This design was run with a modified .lib file in place of the original IHP SG13G2 PDK's. Gate delays, capacitances and power were changed (see the excerpt below), so these are not the results of the original IHP SG13G2. The PDK's .lef, .gds and wire RC files are unchanged.

## src/rtl/vga_source_sequencer.sv

```systemverilog
// vga_source_sequencer
// Frame-aligned video source selector for the VGA output path. Registers the
// HS/VS/RGB of the selected source onto the pins and changes source only on a
// VS edge of the source currently on the pins. After each change, RGB is forced
// black for BLANK_FRAMES frames of the new source.

module vga_source_sequencer #(
    parameter int NSRC         = 11,
    parameter int SELW         = 4,
    parameter int BLANK_FRAMES = 2,
    parameter bit SYNC_ACTIVE  = 1'b0,
    parameter int RST_SEL      = 0
) (
    input  logic               clk,
    input  logic               rst_n,
    input  logic [SELW-1:0]    req_sel,
    input  logic [NSRC-1:0]    src_hs,
    input  logic [NSRC-1:0]    src_vs,
    input  logic [NSRC*12-1:0] src_rgb,
    output logic               vga_hs,
    output logic               vga_vs,
    output logic [3:0]         vga_r,
    output logic [3:0]         vga_g,
    output logic [3:0]         vga_b,
    output logic [SELW-1:0]    active_sel,
    output logic               switching,
    output logic               frame_tick
);

    localparam int              CW       = (BLANK_FRAMES > 0) ? $clog2(BLANK_FRAMES + 1) : 1;
    localparam logic [CW-1:0]   CNT_DONE = CW'(BLANK_FRAMES);
    localparam logic [SELW:0]   NSRC_LIM = (SELW + 1)'(NSRC);
    localparam logic [SELW-1:0] SEL_RST  = SELW'(RST_SEL);

    typedef enum logic [1:0] {
        ST_STEADY,
        ST_WAIT_VS,
        ST_BLANK
    } state_t;

    state_t          state_q, state_d;
    logic [SELW-1:0] active_sel_q, active_sel_d;
    logic [SELW-1:0] target_q, target_d;
    logic [CW-1:0]   cnt_q, cnt_d;
    logic            blank_q, blank_d;
    logic            vs_prev_q;

    logic            hs_q, hs_d;
    logic            vs_q, vs_d;
    logic [11:0]     rgb_q, rgb_d;
    logic            tick_q, tick_d;
    logic            switching_q, switching_d;

    logic [11:0]     rgb_arr [NSRC];
    logic            vs_cur;
    logic            vs_edge;
    logic            req_valid;
    logic [CW-1:0]   cnt_inc;

    for (genvar i = 0; i < NSRC; i++) begin : g_rgb
        assign rgb_arr[i] = src_rgb[12*i +: 12];
    end

    assign vs_cur    = src_vs[active_sel_q];
    assign vs_edge   = (vs_cur == SYNC_ACTIVE) && (vs_prev_q != SYNC_ACTIVE);
    assign req_valid = {1'b0, req_sel} < NSRC_LIM;
    assign cnt_inc   = (cnt_q == CNT_DONE) ? cnt_q : cnt_q + 1'b1;

    // Control state: FSM, selected/target source, frame counter, VS history
    always_ff @(posedge clk or negedge rst_n) begin
        if (!rst_n) begin
            state_q      <= ST_STEADY;
            active_sel_q <= SEL_RST;
            target_q     <= SEL_RST;
            cnt_q        <= '0;
            blank_q      <= 1'b0;
            vs_prev_q    <= SYNC_ACTIVE;
        end else begin
            state_q      <= state_d;
            active_sel_q <= active_sel_d;
            target_q     <= target_d;
            cnt_q        <= cnt_d;
            blank_q      <= blank_d;
            // Sampling the VS of the next-cycle source keeps the history aligned
            // with whichever source is selected, so a switch never fakes an edge.
            vs_prev_q    <= src_vs[active_sel_d];
        end
    end

    // Next-state decisions: request handling, switch at VS edge, blank frame count
    always_comb begin
        state_d      = state_q;
        active_sel_d = active_sel_q;
        target_d     = target_q;
        cnt_d        = cnt_q;
        blank_d      = blank_q;
        case (state_q)
            ST_STEADY: begin
                if (req_valid && (req_sel != active_sel_q)) begin
                    target_d = req_sel;
                    state_d  = ST_WAIT_VS;
                end
            end
            ST_WAIT_VS: begin
                if (req_valid && (req_sel == active_sel_q)) begin
                    target_d = active_sel_q;
                    state_d  = ST_STEADY;
                    blank_d  = 1'b0;
                end else begin
                    if (req_valid) begin
                        target_d = req_sel;
                    end
                    if (vs_edge) begin
                        // target_d already carries a same-cycle request, so it wins
                        active_sel_d = target_d;
                        cnt_d        = '0;
                        if (BLANK_FRAMES > 0) begin
                            state_d = ST_BLANK;
                            blank_d = 1'b1;
                        end else begin
                            state_d = ST_STEADY;
                            blank_d = 1'b0;
                        end
                    end
                end
            end
            ST_BLANK: begin
                if (req_valid && (req_sel != active_sel_q)) begin
                    target_d = req_sel;
                    state_d  = ST_WAIT_VS;
                end else if (vs_edge) begin
                    cnt_d = cnt_inc;
                    if (cnt_inc == CNT_DONE) begin
                        state_d = ST_STEADY;
                        blank_d = 1'b0;
                    end
                end
            end
            default: begin
                state_d = ST_STEADY;
                blank_d = 1'b0;
            end
        endcase
    end

    // Pin values: pass the selected source through, black RGB while blanked
    always_comb begin
        hs_d        = src_hs[active_sel_q];
        vs_d        = vs_cur;
        rgb_d       = blank_q ? '0 : rgb_arr[active_sel_q];
        tick_d      = (vs_d == SYNC_ACTIVE) && (vs_q != SYNC_ACTIVE);
        switching_d = (state_d != ST_STEADY);
    end

    // Output registers driving the VGA pins and status flags
    always_ff @(posedge clk or negedge rst_n) begin
        if (!rst_n) begin
            hs_q        <= ~SYNC_ACTIVE;
            vs_q        <= ~SYNC_ACTIVE;
            rgb_q       <= '0;
            tick_q      <= 1'b0;
            switching_q <= 1'b0;
        end else begin
            hs_q        <= hs_d;
            vs_q        <= vs_d;
            rgb_q       <= rgb_d;
            tick_q      <= tick_d;
            switching_q <= switching_d;
        end
    end

    assign vga_hs     = hs_q;
    assign vga_vs     = vs_q;
    assign vga_r      = rgb_q[11:8];
    assign vga_g      = rgb_q[7:4];
    assign vga_b      = rgb_q[3:0];
    assign active_sel = active_sel_q;
    assign switching  = switching_q;
    assign frame_tick = tick_q;

endmodule

```

## config.mk

```make
export PLATFORM = ihp-sg13g2
export DESIGN_NAME = vga_source_sequencer
export DESIGN_NICKNAME = d
export VERILOG_FILES = /design/src/rtl/vga_source_sequencer.sv
export SDC_FILE = /design/constraint.sdc
export NUM_CORES = 1
export LEC_CHECK = 0
export ABC_AREA = 1
export BUFFER_PORTS_ARGS = -buffer_cell sg13g2_buf_2
export CORE_MARGIN = 35
export CORE_UTILIZATION = 40
export CTS_CLUSTER_SIZE = 4
export DETAILED_ROUTE_END_ITERATION = 10
export HOLD_SLACK_MARGIN = 0.02
export LIB_FILES = /design/modified/sg13g2_stdcell_typ_1p20V_25C.lib
export PLACE_DENSITY = 0.77
export SLEW_MARGIN = 15
export SYNTH_ARGS = -nofsm -noshare
export SYNTH_HDL_FRONTEND = slang
export SYNTH_SLANG_ARGS = --single-unit
export TNS_END_PERCENT = 50
```

## constraint.sdc

```tcl
create_clock -name clk -period 2.5 [get_ports clk]
set_input_delay 0 -clock clk [delete_from_list [all_inputs] [get_ports clk]]
set_output_delay 0 -clock clk [all_outputs]
set_load 0.05 [all_outputs]
```

## ihp-sg13g2_excerpts/config.mk

```make
# From ihp-sg13g2/config.mk (excerpt)
# A value set with ?= is a default, which the design's own settings replace.
export DONT_USE_CELLS += \
sg13g2_lgcp_1 \
sg13g2_sighold \
sg13g2_slgcp_1 \
sg13g2_dfrbp_2
export CORE_MARGIN ?= 17.5
export PLACE_DENSITY ?= 0.65
export MIN_ROUTING_LAYER    ?= Metal2
export MAX_ROUTING_LAYER    ?= Metal5
```

## ihp-sg13g2_excerpts/tech.lef

```lef
# From ihp-sg13g2/lef/sg13g2_tech.lef (excerpt)
LAYER Metal1
  TYPE ROUTING ;
  DIRECTION HORIZONTAL ;
  PITCH 0.42 ;
  WIDTH 0.16 ;
END Metal1
LAYER Metal2
  TYPE ROUTING ;
  DIRECTION VERTICAL ;
  PITCH 0.48 ;
  WIDTH 0.20 ;
END Metal2
LAYER Metal3
  TYPE ROUTING ;
  DIRECTION HORIZONTAL ;
  PITCH 0.42 ;
  WIDTH 0.20 ;
END Metal3
LAYER Metal4
  TYPE ROUTING ;
  DIRECTION VERTICAL ;
  PITCH 0.48 ;
  WIDTH 0.20 ;
END Metal4
LAYER Metal5
  TYPE ROUTING ;
  DIRECTION HORIZONTAL ;
  PITCH 0.42 ;
  WIDTH 0.20 ;
END Metal5
# From ihp-sg13g2/lef/sg13g2_stdcell.lef (excerpt)
SITE CoreSite
  CLASS CORE ;
  SIZE 0.48 BY 3.78 ;
END CoreSite
```

## ihp-sg13g2_excerpts/setRC.tcl

```tcl
# From ihp-sg13g2/setRC.tcl (excerpt)
# Resistance in kohm and capacitance in pF, per um of wire. Final timing uses extracted values instead.
set_layer_rc -layer Metal2 -resistance 2.53519E-03 -capacitance 1.69121E-04
set_layer_rc -layer Metal3 -resistance 1.54329E-03 -capacitance 1.82832E-04
set_layer_rc -layer Metal4 -resistance 6.31424E-04 -capacitance 1.66454E-04
set_layer_rc -layer Metal5 -resistance 6.84051E-04 -capacitance 8.57431E-05
set_wire_rc -signal -resistance 2.07259E-03 -capacitance 1.73072E-04
set_wire_rc -clock -resistance 2.48603E-03 -capacitance 1.44812E-04
```

## ihp-sg13g2_excerpts/modified/cells.lib

```liberty
/* modified .lib (not the original values) */
/* An excerpt, not the whole library; the values are the modified ones that the flow read. It holds,
   for a selection of cell families, the type with the most total area after synthesis of run 1. It
   also covers part of the worst setup path after synthesis of run 1. Delay tables are given for
   some arcs of that path, cut to the rows and columns near its slews and loads. Where several
   tables fit an arc's edges, the slowest sets its delay; tables that set no delay on this path are
   left out. Further tables are examples, with their first few index points only. Other cells,
   attributes and tables are omitted. */
/* /design/modified/sg13g2_stdcell_typ_1p20V_25C.lib (modified) */
library (sg13g2_stdcell_typ_1p20V_25C) {
  delay_model : table_lookup;
  capacitive_load_unit (1,pf);
  leakage_power_unit : "1pW";
  time_unit : "1ns";
  voltage_unit : "1V";
  input_threshold_pct_fall : 50;
  input_threshold_pct_rise : 50;
  nom_voltage : 1.2;
  output_threshold_pct_fall : 50;
  output_threshold_pct_rise : 50;
  slew_lower_threshold_pct_fall : 20;
  slew_lower_threshold_pct_rise : 20;
  slew_upper_threshold_pct_fall : 80;
  slew_upper_threshold_pct_rise : 80;
  power_lut_template (POWER_7x7ds1) {
    variable_1 : input_transition_time;
    variable_2 : total_output_net_capacitance;
  }
  lu_table_template (TIMING_DELAY_7x7ds1) {
    variable_1 : input_net_transition;
    variable_2 : total_output_net_capacitance;
  }
  power_lut_template (passive_POWER_7x1ds1) {
    variable_1 : input_transition_time;
  }
  cell (sg13g2_a21oi_1) {
    area : 9.072;
    cell_leakage_power : 168.281;
    pin (Y) {
      direction : "output";
      function : "!((A1*A2)+B1)";
      timing () {
        related_pin : "B1";
        timing_sense : negative_unate;
        timing_type : combinational;
        when : "(A1 * !A2)";
        cell_fall (TIMING_DELAY_7x7ds1) {
          index_1 ("0.0186, 0.0966");
          index_2 ("0.001, 0.0234");
          values ( \
            "0.0333916, 0.11153", \
            "0.0660727, 0.180785" \
          );
        }
      }
      internal_power () {
        related_pin : "B1";
        rise_power (POWER_7x7ds1) {
          index_1 ("0.0186, 0.0966");
          index_2 ("0.001, 0.0234, 0.039");
          values ( \
            "0.00348355, 0.00417859, 0.00411448", \
            "0.00339122, 0.00379202, 0.00386662" \
          );
        }
      }
    }
    pin (A1) {
      direction : "input";
      capacitance : 0.00334545;
    }
    pin (A2) {
      direction : "input";
      capacitance : 0.00338493;
    }
    pin (B1) {
      direction : "input";
      capacitance : 0.0031949;
    }
  }
  cell (sg13g2_and2_1) {
    area : 9.072;
    cell_leakage_power : 96.327;
    pin (X) {
      direction : "output";
      function : "(A*B)";
    }
    pin (A) {
      direction : "input";
      capacitance : 0.0029748;
    }
    pin (B) {
      direction : "input";
      capacitance : 0.00296726;
    }
  }
  cell (sg13g2_and3_1) {
    area : 12.7008;
    pin (X) {
      direction : "output";
      function : "(A*B*C)";
      timing () {
        related_pin : "B";
        timing_sense : positive_unate;
        timing_type : combinational;
        cell_fall (TIMING_DELAY_7x7ds1) {
          index_1 ("0.0966, 0.174, 0.3294");
          index_2 ("0.001, 0.0234, 0.039");
          values ( \
            "0.122998, 0.193426, 0.235768", \
            "0.152116, 0.224591, 0.267001", \
            "0.193804, 0.270828, 0.313397" \
          );
        }
      }
    }
    pin (A) {
      direction : "input";
      capacitance : 0.00296679;
    }
    pin (B) {
      direction : "input";
      capacitance : 0.00294186;
    }
    pin (C) {
      direction : "input";
      capacitance : 0.0029513;
    }
  }
  cell (sg13g2_buf_1) {
    area : 7.2576;
    cell_leakage_power : 81.6346;
    pin (X) {
      direction : "output";
      function : "A";
    }
    pin (A) {
      direction : "input";
      capacitance : 0.00269343;
    }
  }
  cell (sg13g2_buf_2) {
    area : 9.072;
    pin (X) {
      direction : "output";
      function : "A";
      timing () {
        related_pin : "A";
        timing_sense : positive_unate;
        timing_type : combinational;
        cell_rise (TIMING_DELAY_7x7ds1) {
          index_1 ("0.0186, 0.0966");
          index_2 ("0.001, 0.0468, 0.078");
          values ( \
            "0.0756922, 0.170373, 0.229455", \
            "0.126236, 0.222376, 0.281394" \
          );
        }
      }
    }
    pin (A) {
      direction : "input";
      capacitance : 0.00311692;
    }
  }
  cell (sg13g2_dfrbpq_1) {
    area : 48.9888;
    cell_leakage_power : 423.728;
    pin (Q) {
      direction : "output";
      function : "IQ";
      timing () {
        related_pin : "CLK";
        timing_sense : non_unate;
        timing_type : rising_edge;
        cell_rise (TIMING_DELAY_7x7ds1) {
          index_1 ("0.0186, 0.0966");
          index_2 ("0.039, 0.0648, 0.108");
          values ( \
            "0.389362, 0.495011, 0.670737", \
            "0.445607, 0.55073, 0.726572" \
          );
        }
      }
    }
    pin (CLK) {
      direction : "input";
      capacitance : 0.00368367;
      internal_power () {
        rise_power (passive_POWER_7x1ds1) {
          index_1 ("0.0186, 0.0966, 0.174");
          values ( \
            "0.0122619, 0.0118332, 0.0118625" \
          );
        }
      }
    }
    pin (D) {
      direction : "input";
      capacitance : 0.00188809;
    }
    pin (RESET_B) {
      direction : "input";
      capacitance : 0.00676526;
    }
    ff (IQ,IQN) {
      clear : "RESET_B'";
      clocked_on : "CLK";
      next_state : "D";
    }
  }
  cell (sg13g2_inv_1) {
    area : 5.4432;
    cell_leakage_power : 51.6626;
    pin (Y) {
      direction : "output";
      function : "!(A)";
    }
    pin (A) {
      direction : "input";
      capacitance : 0.00275275;
    }
  }
  cell (sg13g2_inv_2) {
    area : 7.2576;
    pin (Y) {
      direction : "output";
      function : "!(A)";
      timing () {
        related_pin : "A";
        timing_sense : negative_unate;
        timing_type : combinational;
        cell_rise (TIMING_DELAY_7x7ds1) {
          index_1 ("0.0186, 0.0966, 0.174, 0.3294, 0.6408");
          index_2 ("0.001, 0.0468");
          values ( \
            "0.0239616, 0.112965", \
            "0.0451091, 0.169799", \
            "0.0553775, 0.214541", \
            "0.0676356, 0.284197", \
            "0.0814227, 0.384658" \
          );
        }
      }
    }
    pin (A) {
      direction : "input";
      capacitance : 0.00544788;
    }
  }
  cell (sg13g2_mux2_1) {
    area : 18.144;
    cell_leakage_power : 206.925;
    pin (X) {
      direction : "output";
      function : "(!S*A0)+(S*A1)";
      timing () {
        related_pin : "A0";
        timing_sense : positive_unate;
        timing_type : combinational;
        cell_rise (TIMING_DELAY_7x7ds1) {
          index_1 ("0.0186, 0.0966, 0.174");
          index_2 ("0.001, 0.0234");
          values ( \
            "0.116644, 0.220909", \
            "0.169077, 0.273834", \
            "0.204757, 0.310833" \
          );
        }
      }
    }
    pin (A0) {
      direction : "input";
      capacitance : 0.00291958;
    }
    pin (A1) {
      direction : "input";
      capacitance : 0.00302884;
    }
    pin (S) {
      direction : "input";
      capacitance : 0.00530283;
    }
  }
  cell (sg13g2_nand2_1) {
    area : 7.2576;
    cell_leakage_power : 99.9321;
    pin (Y) {
      direction : "output";
      function : "!(A*B)";
      internal_power () {
        related_pin : "B";
        rise_power (POWER_7x7ds1) {
          index_1 ("0.0186, 0.0966, 0.174");
          index_2 ("0.001, 0.0234, 0.039");
          values ( \
            "0.00320331, 0.00344559, 0.00340506", \
            "0.00295279, 0.00322205, 0.00323058", \
            "0.00314384, 0.00312078, 0.00318172" \
          );
        }
      }
    }
    pin (A) {
      direction : "input";
      capacitance : 0.00320338;
    }
    pin (B) {
      direction : "input";
      capacitance : 0.00330571;
    }
  }
  cell (sg13g2_nand2_2) {
    area : 10.8864;
    pin (Y) {
      direction : "output";
      function : "!(A*B)";
      timing () {
        related_pin : "A";
        timing_sense : negative_unate;
        timing_type : combinational;
        cell_fall (TIMING_DELAY_7x7ds1) {
          index_1 ("0.0186, 0.0966, 0.174, 0.3294");
          index_2 ("0.001, 0.0468");
          values ( \
            "0.0496886, 0.229992", \
            "0.0871089, 0.304094", \
            "0.108222, 0.368459", \
            "0.136641, 0.469726" \
          );
        }
      }
    }
    pin (A) {
      direction : "input";
      capacitance : 0.0062067;
    }
    pin (B) {
      direction : "input";
      capacitance : 0.00634157;
    }
  }
  cell (sg13g2_nor2_1) {
    area : 7.2576;
    cell_leakage_power : 74.6312;
    pin (Y) {
      direction : "output";
      function : "!(A+B)";
      timing () {
        related_pin : "A";
        timing_sense : negative_unate;
        timing_type : combinational;
        cell_rise (TIMING_DELAY_7x7ds1) {
          index_1 ("0.0186, 0.0966, 0.174");
          index_2 ("0.001, 0.0234, 0.039");
          values ( \
            "0.0830568, 0.342376, 0.520138", \
            "0.129909, 0.403999, 0.58236", \
            "0.155367, 0.457768, 0.638403" \
          );
        }
      }
    }
    pin (A) {
      direction : "input";
      capacitance : 0.00395288;
    }
    pin (B) {
      direction : "input";
      capacitance : 0.00379478;
    }
  }
  cell (sg13g2_o21ai_1) {
    area : 9.072;
    cell_leakage_power : 174.763;
    pin (Y) {
      direction : "output";
      function : "!((A1+A2)*B1)";
      timing () {
        related_pin : "B1";
        timing_sense : negative_unate;
        timing_type : combinational;
        when : "(!A1 * A2)";
        cell_rise (TIMING_DELAY_7x7ds1) {
          index_1 ("0.0186, 0.0966, 0.174");
          index_2 ("0.001, 0.0234");
          values ( \
            "0.051112, 0.202533", \
            "0.0974844, 0.287149", \
            "0.121899, 0.357727" \
          );
        }
      }
    }
    pin (A1) {
      direction : "input";
      capacitance : 0.00316926;
    }
    pin (A2) {
      direction : "input";
      capacitance : 0.00314016;
    }
    pin (B1) {
      direction : "input";
      capacitance : 0.00301705;
    }
  }
  cell (sg13g2_xnor2_1) {
    area : 14.5152;
    cell_leakage_power : 241.511;
    pin (Y) {
      direction : "output";
      function : "!(A^B)";
      timing () {
        related_pin : "A";
        timing_sense : non_unate;
        timing_type : combinational;
        cell_rise (TIMING_DELAY_7x7ds1) {
          index_1 ("0.0186, 0.0966, 0.174");
          index_2 ("0.001, 0.0234");
          values ( \
            "0.070171, 0.240475", \
            "0.1057, 0.281972", \
            "0.127771, 0.317813" \
          );
        }
      }
    }
    pin (A) {
      direction : "input";
      capacitance : 0.00770185;
    }
    pin (B) {
      direction : "input";
      capacitance : 0.00697098;
    }
  }
}
```

(results with the modified .lib)
==> Word-level counts from Yosys, hierarchy flattened <==
Index checks and enable logic that the tools add are counted.
{ "totals": {"wordCells": 80, "regBits": 30, "in_bits": 160, "output_inout_bits": 20} }
{ "op_classes": {"n_bitwise": 3, "n_mux": 36, "order_cmp": 4, "reduce_logical": 12, "add_sub_neg": 1, "n_eq_ne": 13} }
{ "op_table": {"columns": ["op", "n"], "rows": [
  ["12-bit binary-select mux with 4-bit select", 1],
  ["12-bit 2-to-1 mux", 3],
  ["4-bit 2-to-1 mux", 6],
  ["2-bit 2-to-1 mux", 11],
  ["1-bit binary-select mux with 4-bit select", 3],
  ["4-bit by 5-bit less-than comparator with 1-bit output, second input constant", 2],
  ["2-bit != test, second input constant", 5],
  ["5-bit AND reduction", 2],
  ["1-bit 2-to-1 mux", 8],
  ["4-bit case mux with 2 select lines", 1],
  ["2-bit == test, second input constant", 3],
  ["2-bit case mux with 3 select lines", 1],
  ["2-bit nonzero test", 3],
  ["5-bit >= comparator, second input constant", 1],
  ["4-bit inverter with 5-bit output", 1],
  ["4-bit == test", 1],
  ["1-bit logical AND", 4],
  ["4-bit less-than comparator, second input constant", 1],
  ["4-bit != test", 1],
  ["2-bit case mux with 2 select lines", 1],
  ["3-bit != test, second input constant", 1],
  ["1-bit case mux with 3 select lines", 1],
  ["2-bit by 1-bit adder with 2-bit output, second input constant", 1],
  ["2-bit by 1-bit == test with 1-bit output, second input constant", 1],
  ["other kinds (5)", 6]
]} }

==> Depth between registers and ports, before layout <==
Gate-level depths: netlist of run 1.
{ "depth": {"depth_word": 9, "mapped_depth": 18} }

==> Least setup slack after synthesis of run 1 <==
OpenSTA, ideal clock, no wires.
{ "synth_path": {"path_kind": "reg-to-reg", "startpoint": "reg active_sel_q[0], in the netlist active_sel[0]", "endpoint": "reg vs_prev_q", "setup_slack_ps": -416, "setup_ps": 196, "required_ps": 2304, "stages_incl_launch_ff": 18, "path_buffers": 3, "arrival_time_ps": 2720, "path_cell_list": "dfrbpq_1 > buf_8 > and2_1 > buf_2 > nand3_1 > and3_1 > a21oi_2 > nand3_1 > inv_2 > nand2_2 > and2_1 > buf_4 > inv_2 > a21oi_1 > o21ai_1 > nand2_1 > nand2_1 > nand2_1"} }
{ "synth_via": {"elab_chain_len": 9, "word_cells_on_any_way": 11, "classes_between": "eq/ne (1); mux (7); bitwise (1); reduce/logical (2)"} }
{ "synth_rtl": {"columns": ["item", "line_no", "rtl"], "rows": [
  ["start, declared", "42", "logic [SELW-1:0] active_sel_q, active_sel_d;"],
  ["start signal, assigned", "80", "active_sel_q <= active_sel_d;"],
  ["1-bit binary-select mux with 4-bit select", "64", "assign vs_cur = src_vs[active_sel_q];"],
  ["1-bit 2-to-1 mux (not written as such)", "64", null],
  ["1-bit inverter", "65", "assign vs_edge = (vs_cur == SYNC_ACTIVE) && (vs_prev_q != SYNC_ACTIVE);"],
  ["1-bit logical AND", "65", null],
  ["4-bit 2-to-1 mux", "113", "if (vs_edge) begin"],
  ["4-bit 2-to-1 mux (*)", "105", "if (req_valid && (req_sel == active_sel_q)) begin"],
  ["4-bit 2-to-1 mux (*)", "97", "case (state_q)"],
  ["named net active_sel_d[2]", "42", null],
  ["1-bit binary-select mux with 4-bit select (*)", "86", "vs_prev_q <= src_vs[active_sel_d];"],
  ["1-bit 2-to-1 mux (not written as such) (*)", "86", null],
  ["end signal, assigned", "86", null],
  ["end, declared", "46", "logic vs_prev_q;"]
]} }
The timed path passes the listed nets; every way through them passes the cells marked *. The select of a mux whose other input is x is not followed.
A chain may end at the register's enable or synchronous reset.

==> Final worst setup path of run 1 <==
{ "layout_path": {"startpoint": "reg active_sel_q[2], in the netlist active_sel[2]", "endpoint": "reg vs_prev_q"} }
{ "layout_via": {"elab_chain_len": 9, "word_cells_on_any_way": 11, "classes_between": "eq/ne (1); mux (7); bitwise (1); reduce/logical (2)"} }
{ "layout_rtl": {"columns": ["item", "line_no"], "rows": [
  ["1-bit binary-select mux with 4-bit select", "64"],
  ["1-bit 2-to-1 mux (not written as such)", "64"],
  ["1-bit inverter", "65"],
  ["1-bit logical AND", "65"],
  ["4-bit 2-to-1 mux", "113"],
  ["4-bit 2-to-1 mux", "105"],
  ["4-bit 2-to-1 mux (*)", "97"],
  ["1-bit binary-select mux with 4-bit select (*)", "86"],
  ["1-bit 2-to-1 mux (not written as such) (*)", "86"]
]} }
Mark *: on every way between the ends. The rest lies on a longest branch, timed or not. The select of a mux whose other input is x is not followed.

==> Use of the excerpt's cells after synthesis of run 1 <==
{ "synth_cells_by_type": {"columns": ["cell_type", "n", "total_area_um2"], "rows": [
  ["dfrbpq_1", 30, 1469.7],
  ["nand2_1", 81, 587.9],
  ["a21oi_1", 59, 535.2],
  ["o21ai_1", 36, 326.6],
  ["inv_1", 42, 228.6],
  ["buf_1", 24, 174.2],
  ["and2_1", 7, 63.5],
  ["nor2_1", 8, 58.1],
  ["xnor2_1", 4, 58.1],
  ["nand2_2", 5, 54.4],
  ["inv_2", 4, 29.0],
  ["buf_2", 2, 18.1],
  ["mux2_1", 1, 18.1],
  ["and3_1", 1, 12.7],
  ["types not in the excerpt (14)", 150, 1562.1],
  ["all cells", 454, 5196.4]
]} }

==> Worst setup path after synthesis of run 1, arc by arc <==
OpenSTA, ideal clock, no wires.
{ "synth_launch": {"path_kind": "reg-to-reg", "launch_clock_arrival_ns": 0.0000} }
{ "synth_path_arcs": {"columns": ["cell_type", "pins", "edges", "input_transition_ns", "load_cap_pF", "arc_delay_ns", "t_out_ns"], "rows": [
  ["dfrbpq_1", "CLK -> Q", "rise -> rise", 0.0000, 0.0604, 0.4635, 0.4635],
  ["buf_8", "A -> X", "rise -> rise", 0.3693, 0.0311, 0.2340, 0.6976],
  ["and2_1", "A -> X", "rise -> rise", 0.0597, 0.0032, 0.1080, 0.8055],
  ["buf_2", "A -> X", "rise -> rise", 0.0443, 0.0124, 0.1160, 0.9215],
  ["nand3_1", "B -> Y", "rise -> fall", 0.0513, 0.0029, 0.1360, 1.0575],
  ["and3_1", "B -> X", "fall -> fall", 0.1060, 0.0065, 0.1440, 1.2014],
  ["a21oi_2", "A1 -> Y", "fall -> rise", 0.0421, 0.0146, 0.1365, 1.3380],
  ["nand3_1", "A -> Y", "rise -> fall", 0.1440, 0.0178, 0.3555, 1.6935],
  ["inv_2", "A -> Y", "fall -> rise", 0.3305, 0.0194, 0.1546, 1.8481],
  ["nand2_2", "A -> Y", "rise -> fall", 0.1309, 0.0030, 0.1066, 1.9547],
  ["and2_1", "A -> X", "fall -> fall", 0.0744, 0.0042, 0.1063, 2.0610],
  ["buf_4", "A -> X", "fall -> fall", 0.0324, 0.0177, 0.1089, 2.1699],
  ["inv_2", "A -> Y", "fall -> rise", 0.0391, 0.0052, 0.0384, 2.2083],
  ["a21oi_1", "B1 -> Y", "rise -> fall", 0.0295, 0.0029, 0.0451, 2.2534],
  ["o21ai_1", "B1 -> Y", "fall -> rise", 0.1020, 0.0032, 0.1186, 2.3720],
  ["nand2_1", "A -> Y", "rise -> fall", 0.1820, 0.0032, 0.1432, 2.5153],
  ["nand2_1", "B -> Y", "fall -> rise", 0.1058, 0.0032, 0.1115, 2.6267],
  ["nand2_1", "A -> Y", "rise -> fall", 0.0788, 0.0019, 0.0932, 2.7200]
]} }
{ "synth_path_end": {"arrival_time_ns": 2.7200, "required_ns": 2.3040, "setup_slack_ns": -0.4160} }

(results with the modified .lib)
==> results of run 1 <==
-- cells by family after synthesis --
logic type	Yosys count
and+or+nand+nor	217
AOI/OAI and AO/OA	123
buffers and inverters	78
DFF	30
xor gates and xnor gates	5
muxes	1
-- routing by layer --
metal / part of all wire / track usage
Metal5: 0 / 0
Metal4: 0.053 / 0.00258
Metal3: 0.39 / 0.111
Metal2: 0.55 / 0.208
-- synthesized netlist by cell type (all sizes together) --
cell / n
a21o: 22
a21oi: 60
a221oi: 3
a22oi: 2
and2: 7
and3: 1
buf: 31
dfrbpq: 30
inv: 47
mux2: 1
nand2: 86
nand2b: 53
nand3: 49
nand4: 10
nor2: 9
nor3: 2
o21ai: 36
xnor2: 4
xor2: 1
-- state kept, by name, indices dropped and copies added (netlist names) --
| name | cells |
|---|---|
| active_sel | 4 |
| blank_q | 1 |
| cnt_q | 2 |
| frame_tick | 1 |
| rgb_q | 12 |
| state_q | 2 |
| switching | 1 |
| target_q | 4 |
| vga_hs | 1 |
| vga_vs | 1 |
| vs_prev_q | 1 |
-- worst max-delay path: stages, from the launching register on --
cell,delay [ps]
dfrbpq_2,350
inv_2,100
nand2_1,90
a21oi_1,100
nand2b_1,210
a21oi_2,160
nand4_1,320
buf_1,180
and2_1,160
nand2b_1,120
nand3_1,180
a21oi_1,170
nand2_1,140
nand2_1,80
-- power by group through the flow --
stage | logic, W | registers, W | clock network (W)
floorplan | 0.00135 | 0.00134 | 0
global placement | 0.00212 | 0.00116 | 0
detailed placement | 0.00218 | 0.00117 | 0
CTS | 0.00220 | 0.00116 | 0.000404
global route | 0.00247 | 0.00117 | 0.000428
finish | 0.00227 | 0.00116 | 0.000400
-- what timing repair did --
action / CTS / global route
resized for setup: 4 / 24
pin swaps: 9 / 14
hold buffers: 0 / 1
hold endpoints to repair: 0 / 3
setup endpoints to repair: 8 / 18
setup buffers: 1 / 1
-- final cells by class --
class,count,area (sq um)
fillers,747,5140
multi-input cells,346,3190
repair buffers,246,2200
flip-flops and latches,30,1480
inverters,47,269
clock buffers,16,196
-- metrics by stage --
step	hold WS, ps	TNS, ps	power (W)	cells
detailed placement	361	-189	0.00335	666
global route	90.5	-485	0.00407	685
CTS	26.9	-25.7	0.00376	683
global placement	366	0	0.00329	666
finish	57.3	-63.2	0.00383	685
floorplan	143	-279	0.00270	454
-- path summary, 6_finish.rpt --
| check | from | endpoint | slack, ps | depth (start not counted) |
|---|---|---|---|---|
| min in group asynchronous | rst_n | target_q[0] | 530 | 2 |
| worst min register to register | vga_vs | frame_tick | 460 | 2 |
| max in group asynchronous | rst_n | target_q[2] | 1400 | 3 |
| worst min-delay path | req_sel[3] | target_q[3] | 60 | 3 |
| worst max register to register | active_sel[2] | vs_prev_q | -60 | 13 |
| worst max-delay path | active_sel[2] | vs_prev_q | -60 | 13 |
==> run_results.csv, run 1 <==
group,metric,value,unit
finish,finalInstanceArea,7330,sq um
synthesis,synth_xor_area_frac,0.0140,
drt,wl_metal2,11300,um
clock_tree,path_clk_slew,70,ps
power,p_leak,475,nW
clock_tree,cts_htree_levels,3,
timing,relSlewSlack,0.833,
floorplanning,initial_utilization,0.417,
placed_design,dpl_cell_area,7010,sq um
floorplanning,io_pins,180,
synthesis,syn_nets,614,
finish,mostFrequentLayoutCells,"buf_2 (196), nand2_1 (80), a21oi_1 (58)",
drt,ant_nets,0,
clock_tree,cts_tree,"done",
clock_tree,clk-insertion-delay-late,330,ps
synthesis,ys_ff_latch,30,
synthesis,synth_top_area_cell,"dfrbpq_1",
power,p_int,0.00234,W
floorplanning,core.rowCount,29,
synthesis,ys_warn_count,1,
setup_path,cp.required,2630,ps
global_route,grt_pass1_wl,28700,um
placed_design,place_ws,-70.3,ps
drt,wl_metal3,8070,um
finish,drive_gt1_frac,0.343,
run,maxCapViolCount,0,
finish,final_common_cell,"buf_2",
drt,wirelength,20500,um
setup_path,crit_path_start_kind,"flip-flop",
synthesis,synth_area_leaders,"dfrbpq_1 (28%), nand2_1 (11%), a21oi_1 (10%), nand2b_1 (9.1%), nand3_1 (8.6%)",
setup_path,crit_fanout,7,
power,power_density,523,nW/um^2
placed_design,place.gp.congestion,0.588,
clock_tree,cts_made_buffers,9,
synthesis,yosysSeqAreaShare,0.283,
global_route,grt_pass1_vias,3807,
clock_tree,cts.sinks,30,
timing,setup_viol,1,
min_path,holdCritPathClass,"primary input to flip-flop",
synthesis,synth-compound-area-share,0.235,
finish,fin_util,0.588,
clock_tree,root_buffer,"buf_4",
placed_design,portBuffers,179,
drt,viasPerCell,5.66,
synthesis,synthCells,454,
setup_path,worstSetupEndpointType,"flip-flop",
finish,num_antenna_cells,0,
power,power_switching,0.00149,W
timing,fmaxAchievable,390,MHz
power,p_comb_frac,0.593,
power,ir_drop,10.2,mV
global_route,grt-ovfl-total,0,
synthesis,syn_area,5200,sq um
timing,slew_viol_final,0,
global_route,track_usage,0.0780,
floorplanning,fp.dieArea,33800,sq um
drt,dr_wl_metal4,1090,um
drt,post_drt_wl_per_cell,29.9,um
floorplanning,die_y,184,um
timing,grt_setup_unrepaired,"yes",
power,seqPwrFrac,0.302,
timing,layout_setup_ws,-63.2,ps
drt,drt-initial-drc-count,293,
floorplanning,die_w,184,um
synthesis,synthDistinctLibCells,28,
drt,vias,3880,
synthesis,avgSynthCellArea,11.4,sq um
timing,worstMarginPinSlew,418,ps
outcome,outcome,"complete, but fails checks",
timing,skew,14.8,ps
timing,drv_fanout,0,
global_route,grt_max_degree,9,
outcome,violations,"negative setup slack",
drt,drc_errors,0,
power,p_sw_frac,0.388,
synthesis,synth.mux.area_fraction,0.00349,
timing,report.final.hold_viol_count,0,
finish,area.growth.synth_to_final,41.0,%
floorplanning,nWellTaps,0,
synthesis,synth_comb_area_leader,"simple AND/OR/NAND/NOR gates",
synthesis,synth_simple_gate_area_frac,0.355,
clock_tree,clk_path_buf_depth,2,
drt,firstDrtPassIters,4,
placed_design,dp.final_hpwl,18000,um
timing,fin_crit,2560,ps
global_route,antenna_found_initial,0,
timing,post-route-period-util,1.03,
floorplanning,coreArea,12500,sq um
synthesis,netlist.area_leader.share,0.283,
setup_path,crit_arrival,2700,ps
setup_path,worst-setup-path-type,"flip-flop to flip-flop",
power,pwr-share-clk,0.104,
finish,layout.nets,840,
(Power assumes the default switching activity.)
==> run 2, diff against run 1 <==
- clock period: 2.5 -> 2.08 ns (I/O delays scaled with it)
(results with the modified .lib)
==> run_results.csv, run 2 (synthesized netlist as in run 1, its figures left out) <==
group,metric,value,unit
outcome,outcome,"complete, but fails checks",
outcome,violations,"negative setup slack",
timing,report.final.hold_viol_count,0,
timing,post-route-period-util,1.27,
finish,num_antenna_cells,0,
placed_design,dpl_cell_area,7210,sq um
floorplanning,fp.dieArea,33800,sq um
floorplanning,coreArea,12500,sq um
setup_path,slowest_delay,340,ps
drt,viasPerCell,5.57,
finish,area.growth.synth_to_final,50.8,%
global_route,grt_max_degree,9,
timing,slew_viol_final,0,
drt,vias,4019,
timing,grt_setup_unrepaired,"yes",
setup_path,worst-setup-path-type,"flip-flop to flip-flop",
finish,regMostFlops,"rgb_q",
timing,relSlewSlack,0.839,
min_path,holdCritPathClass,"primary input to flip-flop",
floorplanning,nWellTaps,0,
power,p_leak,436,nW
finish,largest_reg_flops,12,
setup_path,cp.required,2210,ps
setup_path,crit_arrival,2780,ps
timing,drv_fanout,0,
timing,setup_viol,25,
floorplanning,io_pins,180,
timing,skew,12.2,ps
drt,ant_nets,0,
placed_design,place.gp.congestion,0.604,
setup_path,critPathSlowestCell,"dfrbpq_2",
clock_tree,clk_path_buf_depth,2,
finish,fin_util,0.628,
min_path,worstHoldStart,"src_rgb[123]",
clock_tree,path_clk_slew,70,ps
setup_path,critical-path-top-delay-family,"simple AND/OR/NAND/NOR gates",
global_route,track_usage,0.0784,
finish,finalInstanceArea,7830,sq um
clock_tree,cts_tree,"done",
timing,fin_crit,2650,ps
placed_design,dp.final_hpwl,17900,um
setup_path,worstSetupEndpointType,"flip-flop",
global_route,grt_pass1_wl,29000,um
global_route,grt_pass1_vias,3822,
run,maxCapViolCount,0,
floorplanning,die_w,184,um
finish,layout.nets,876,
floorplanning,core.rowCount,29,
clock_tree,root_buffer,"buf_4",
setup_path,worstPathCellList,"a21oi_1 -> a21oi_2 -> nand2b_1 -> a21oi_2 -> nand3_1 -> buf_2 -> nand2_2 -> nand2_2 -> nand2b_2 -> nand3_1 -> a21oi_1 -> nand2_1 -> nand2_1",
finish,final_common_cell,"buf_2",
setup_path,worstSetupStartpoint,"active_sel[2]",
setup_path,timing.critical_path.buf_inv,1,
finish,mostFrequentLayoutCells,"buf_2 (195), nand2_1 (72), buf_1 (72)",
floorplanning,die_y,184,um
clock_tree,clk-insertion-delay-late,330,ps
drt,drc_errors,0,
drt,wirelength,20900,um
finish,drive_gt1_frac,0.368,
power,ir_drop,13.9,mV
clock_tree,cts.sinks,30,
power,power_density,638,nW/um^2
drt,drt-initial-drc-count,219,
clock_tree,cts_made_buffers,9,
power,power,0.00500,W
placed_design,portBuffers,179,
floorplanning,initial_utilization,0.417,
drt,post_drt_wl_per_cell,28.9,um
setup_path,worstReg2RegStart,"active_sel[2]",
timing,fmaxAchievable,378,MHz
timing,worstMarginPinSlew,403,ps
clock_tree,cts_htree_levels,3,
timing,layout_setup_ws,-567,ps
setup_path,crit_fanout,7,
drt,firstDrtPassIters,4,
global_route,antenna_found_initial,0,
placed_design,place_ws,-538,ps
setup_path,crit_path_start_kind,"flip-flop",
global_route,grt-ovfl-total,0,
==> run 2: cell count changes in the layout (fill, tap and decap cells not counted), sizes merged <==
cell and change:
buf +36
==> run 2: metal layers <==
layer	routed length (um)	track usage
Metal5	0	0
Metal4	985	0
Metal3	8560	0.113
Metal2	11300	0.210
==> run 2: what timing repair did <==
| item | 4_1_cts | 5_1_grt |
|---|---|---|
| setup buffers | 6 | 7 |
| setup endpoints to repair | 27 | 28 |
| resized for setup | 44 | 34 |
| hold buffers | 1 | 0 |
| pin swaps | 24 | 32 |
| hold endpoints to repair | 1 | 0 |
==> run 2: path summary, 6_finish.rpt <==
check,slack [ps],endpoint,cells after the start
worst max-delay path,-570,vs_prev_q,13
min in group asynchronous,470,target_q[0],2
worst min register to register,460,frame_tick,2
worst max register to register,-570,vs_prev_q,13
worst min-delay path,120,rgb_q[3],4
max in group asynchronous,1060,target_q[2],3
==> run 2: power by group <==
group | switching (W) | internal [W] | total (W)
clock | 0.000182 | 0.000302 | 0.000484
sequential | 0.000107 | 0.00129 | 0.00140
combinational | 0.00160 | 0.00152 | 0.00312
==> run 2: layout make-up <==
cell class              count  area (sq um)
clock buffers              16           196
fillers                   718          4640
inverters                  47           281
multi-input cells         346          3250
flip-flops and latches     30          1480
repair buffers            282          2630
==> run 2: per-stage QoR <==
step	cells	hold slack, ps	setup TNS, ps
final	721	120	-4130
after global routing	721	97.3	-8150
after CTS	715	114	-2620
after floorplan	454	143	-2290
after detailed placement	692	299	-5870
after global placement	692	306	-4160
==> run 2: worst min-delay path, cell delays in order <==
cell and delay, ps:
buf_2 80, nand2_1 60, a21o_1 160, a21oi_1 100
==> run 3, diff against run 2 <==
- CORE_UTILIZATION: 40 -> 43
- PLACE_DENSITY: 0.77 -> 0.79
- SETUP_SLACK_MARGIN: not set -> 0.05
(results with the modified .lib)
==> run_results.csv, run 3 (synthesized netlist as in run 1, its figures left out) <==
group,metric,value,unit
outcome,outcome,"complete, but fails checks",
outcome,violations,"negative setup slack",
global_route,grt-ovfl-total,0,
finish,layout.nets,875,
drt,vias,4093,
timing,layout_setup_ws,-575,ps
finish,finalInstanceArea,7920,sq um
drt,drt-initial-drc-count,295,
timing,fin_crit,2660,ps
clock_tree,cts_hold_buf,0,
setup_path,worstSetupStartpoint,"active_sel[0]",
setup_path,worstReg2RegStart,"active_sel[0]",
timing,holdWs,41.8,ps
clock_tree,clk_path_buf_depth,2,
placed_design,place_ws,-565,ps
timing,relSlewSlack,0.830,
setup_path,worst-setup-path-type,"flip-flop to flip-flop",
power,ir_drop,11.9,mV
clock_tree,cts.sinks,30,
setup_path,cp.required,2210,ps
finish,regMostFlops,"rgb_q",
finish,largest_reg_flops,12,
placed_design,portBuffers,179,
timing,skew,10.1,ps
clock_tree,root_buffer,"buf_4",
setup_path,crit_fanout,7,
drt,wirelength,21500,um
placed_design,dpl_cell_area,7190,sq um
placed_design,place.gp.congestion,0.606,
power,p_leak,347,nW
finish,area.growth.synth_to_final,52.3,%
timing,post-route-period-util,1.28,
power,power_density,648,nW/um^2
finish,mostFrequentLayoutCells,"buf_2 (199), nand2_1 (68), buf_1 (65)",
global_route,grt_max_degree,9,
global_route,antenna_found_initial,0,
floorplanning,die_w,180,um
timing,fmaxAchievable,377,MHz
floorplanning,coreArea,11600,sq um
floorplanning,nWellTaps,0,
timing,setup_viol,21,
timing,grt_setup_unrepaired,"yes",
timing,drv_fanout,0,
global_route,grt_pass1_wl,29700,um
floorplanning,io_pins,180,
setup_path,worstRegToRegCells,13,
clock_tree,clk-insertion-delay-late,340,ps
floorplanning,die_y,180,um
global_route,grt_pass1_vias,3907,
run,maxCapViolCount,0,
clock_tree,path_clk_slew,60,ps
clock_tree,cts_htree_levels,3,
global_route,track_usage,0.0858,
floorplanning,fp.dieArea,32400,sq um
drt,firstDrtPassIters,4,
clock_tree,cts_tree,"done",
setup_path,worstSetupEndpointType,"flip-flop",
min_path,holdCritPathClass,"primary input to asynchronous set/reset pin",
timing,report.final.hold_viol_count,0,
timing,slew_viol_final,0,
drt,ant_nets,0,
floorplanning,core.rowCount,28,
timing,tns,-4660,ps
setup_path,crit_path_start_kind,"flip-flop",
drt,viasPerCell,5.68,
drt,drc_errors,0,
power,power,0.00513,W
finish,num_antenna_cells,0,
placed_design,dp.final_hpwl,18400,um
setup_path,crit_arrival,2790,ps
finish,final_common_cell,"buf_2",
drt,post_drt_wl_per_cell,29.9,um
floorplanning,initial_utilization,0.449,
finish,drive_gt1_frac,0.386,
timing,worstMarginPinSlew,425,ps
clock_tree,cts_made_buffers,9,
[run 3: cell types whose count changed in the layout (fill, tap and decap cells not counted), moves of 4 or more]
cell,delta
buf_1,-7
nand2_1,-4
a21oi_1,-4
buf_2,+4
a21oi_2,+4
nand2_2,+4
buf_8,+4
[run 3: what timing repair did]
action,4_1_cts,5_1_grt
resized for setup,50,51
setup buffers,6,9
endpoints found under the setup margin,27,28
pin swaps,35,37
[run 3: worst max-delay path, cell delays in order (launching register included)]
cell      delay [ps]
dfrbpq_2         390
and2_1           170
nand3_1          180
and3_1           150
a21oi_2          130
nand3_1          180
buf_2            190
nand2_2           90
nand2_2          240
nand2b_2         110
nand3_1          200
a21oi_1          180
nand2_1          140
nand2_1           90
[run 3: through the flow]
step	util	std cells
after floorplan	-	454
after CTS	0.658	713
after global placement	0.621	691
after global routing	0.683	720
after detailed placement	0.621	691
final	0.683	720
[run 3: where the power goes]
part | internal (W) | switching [W]
clock network | 0.000302 | 0.000182
registers | 0.00129 | 0.000106
logic | 0.00159 | 0.00166
total | 0.00319 | 0.00195
[run 3: worst paths after layout]
| kind | end | slack [ps] |
|---|---|---|
| setup reg to reg | vs_prev_q | -580 |
| max in group asynchronous | rgb_q[11] | 1460 |
| hold reg to reg | frame_tick | 460 |
| setup / recovery | vs_prev_q | -580 |
| hold / removal | cnt_q[0] | 40 |
| min in group clk | rgb_q[9] | 130 |
[run 3: layout make-up]
class	instances	area [sq um]
Fill cell	645	3670
Multi-Input combinational cell	346	3280
Timing Repair Buffer	281	2680
Sequential cell	30	1480
Inverter	47	285
Clock buffer	16	196
[run 3: layer usage]
metal   global-route usage  vias up  wire [um]
Metal4             0.00652        0       1570
Metal5                   0        -          0
Metal1                   -     2056          -
Metal3               0.121      201       8560
Metal2               0.228     1836      11400
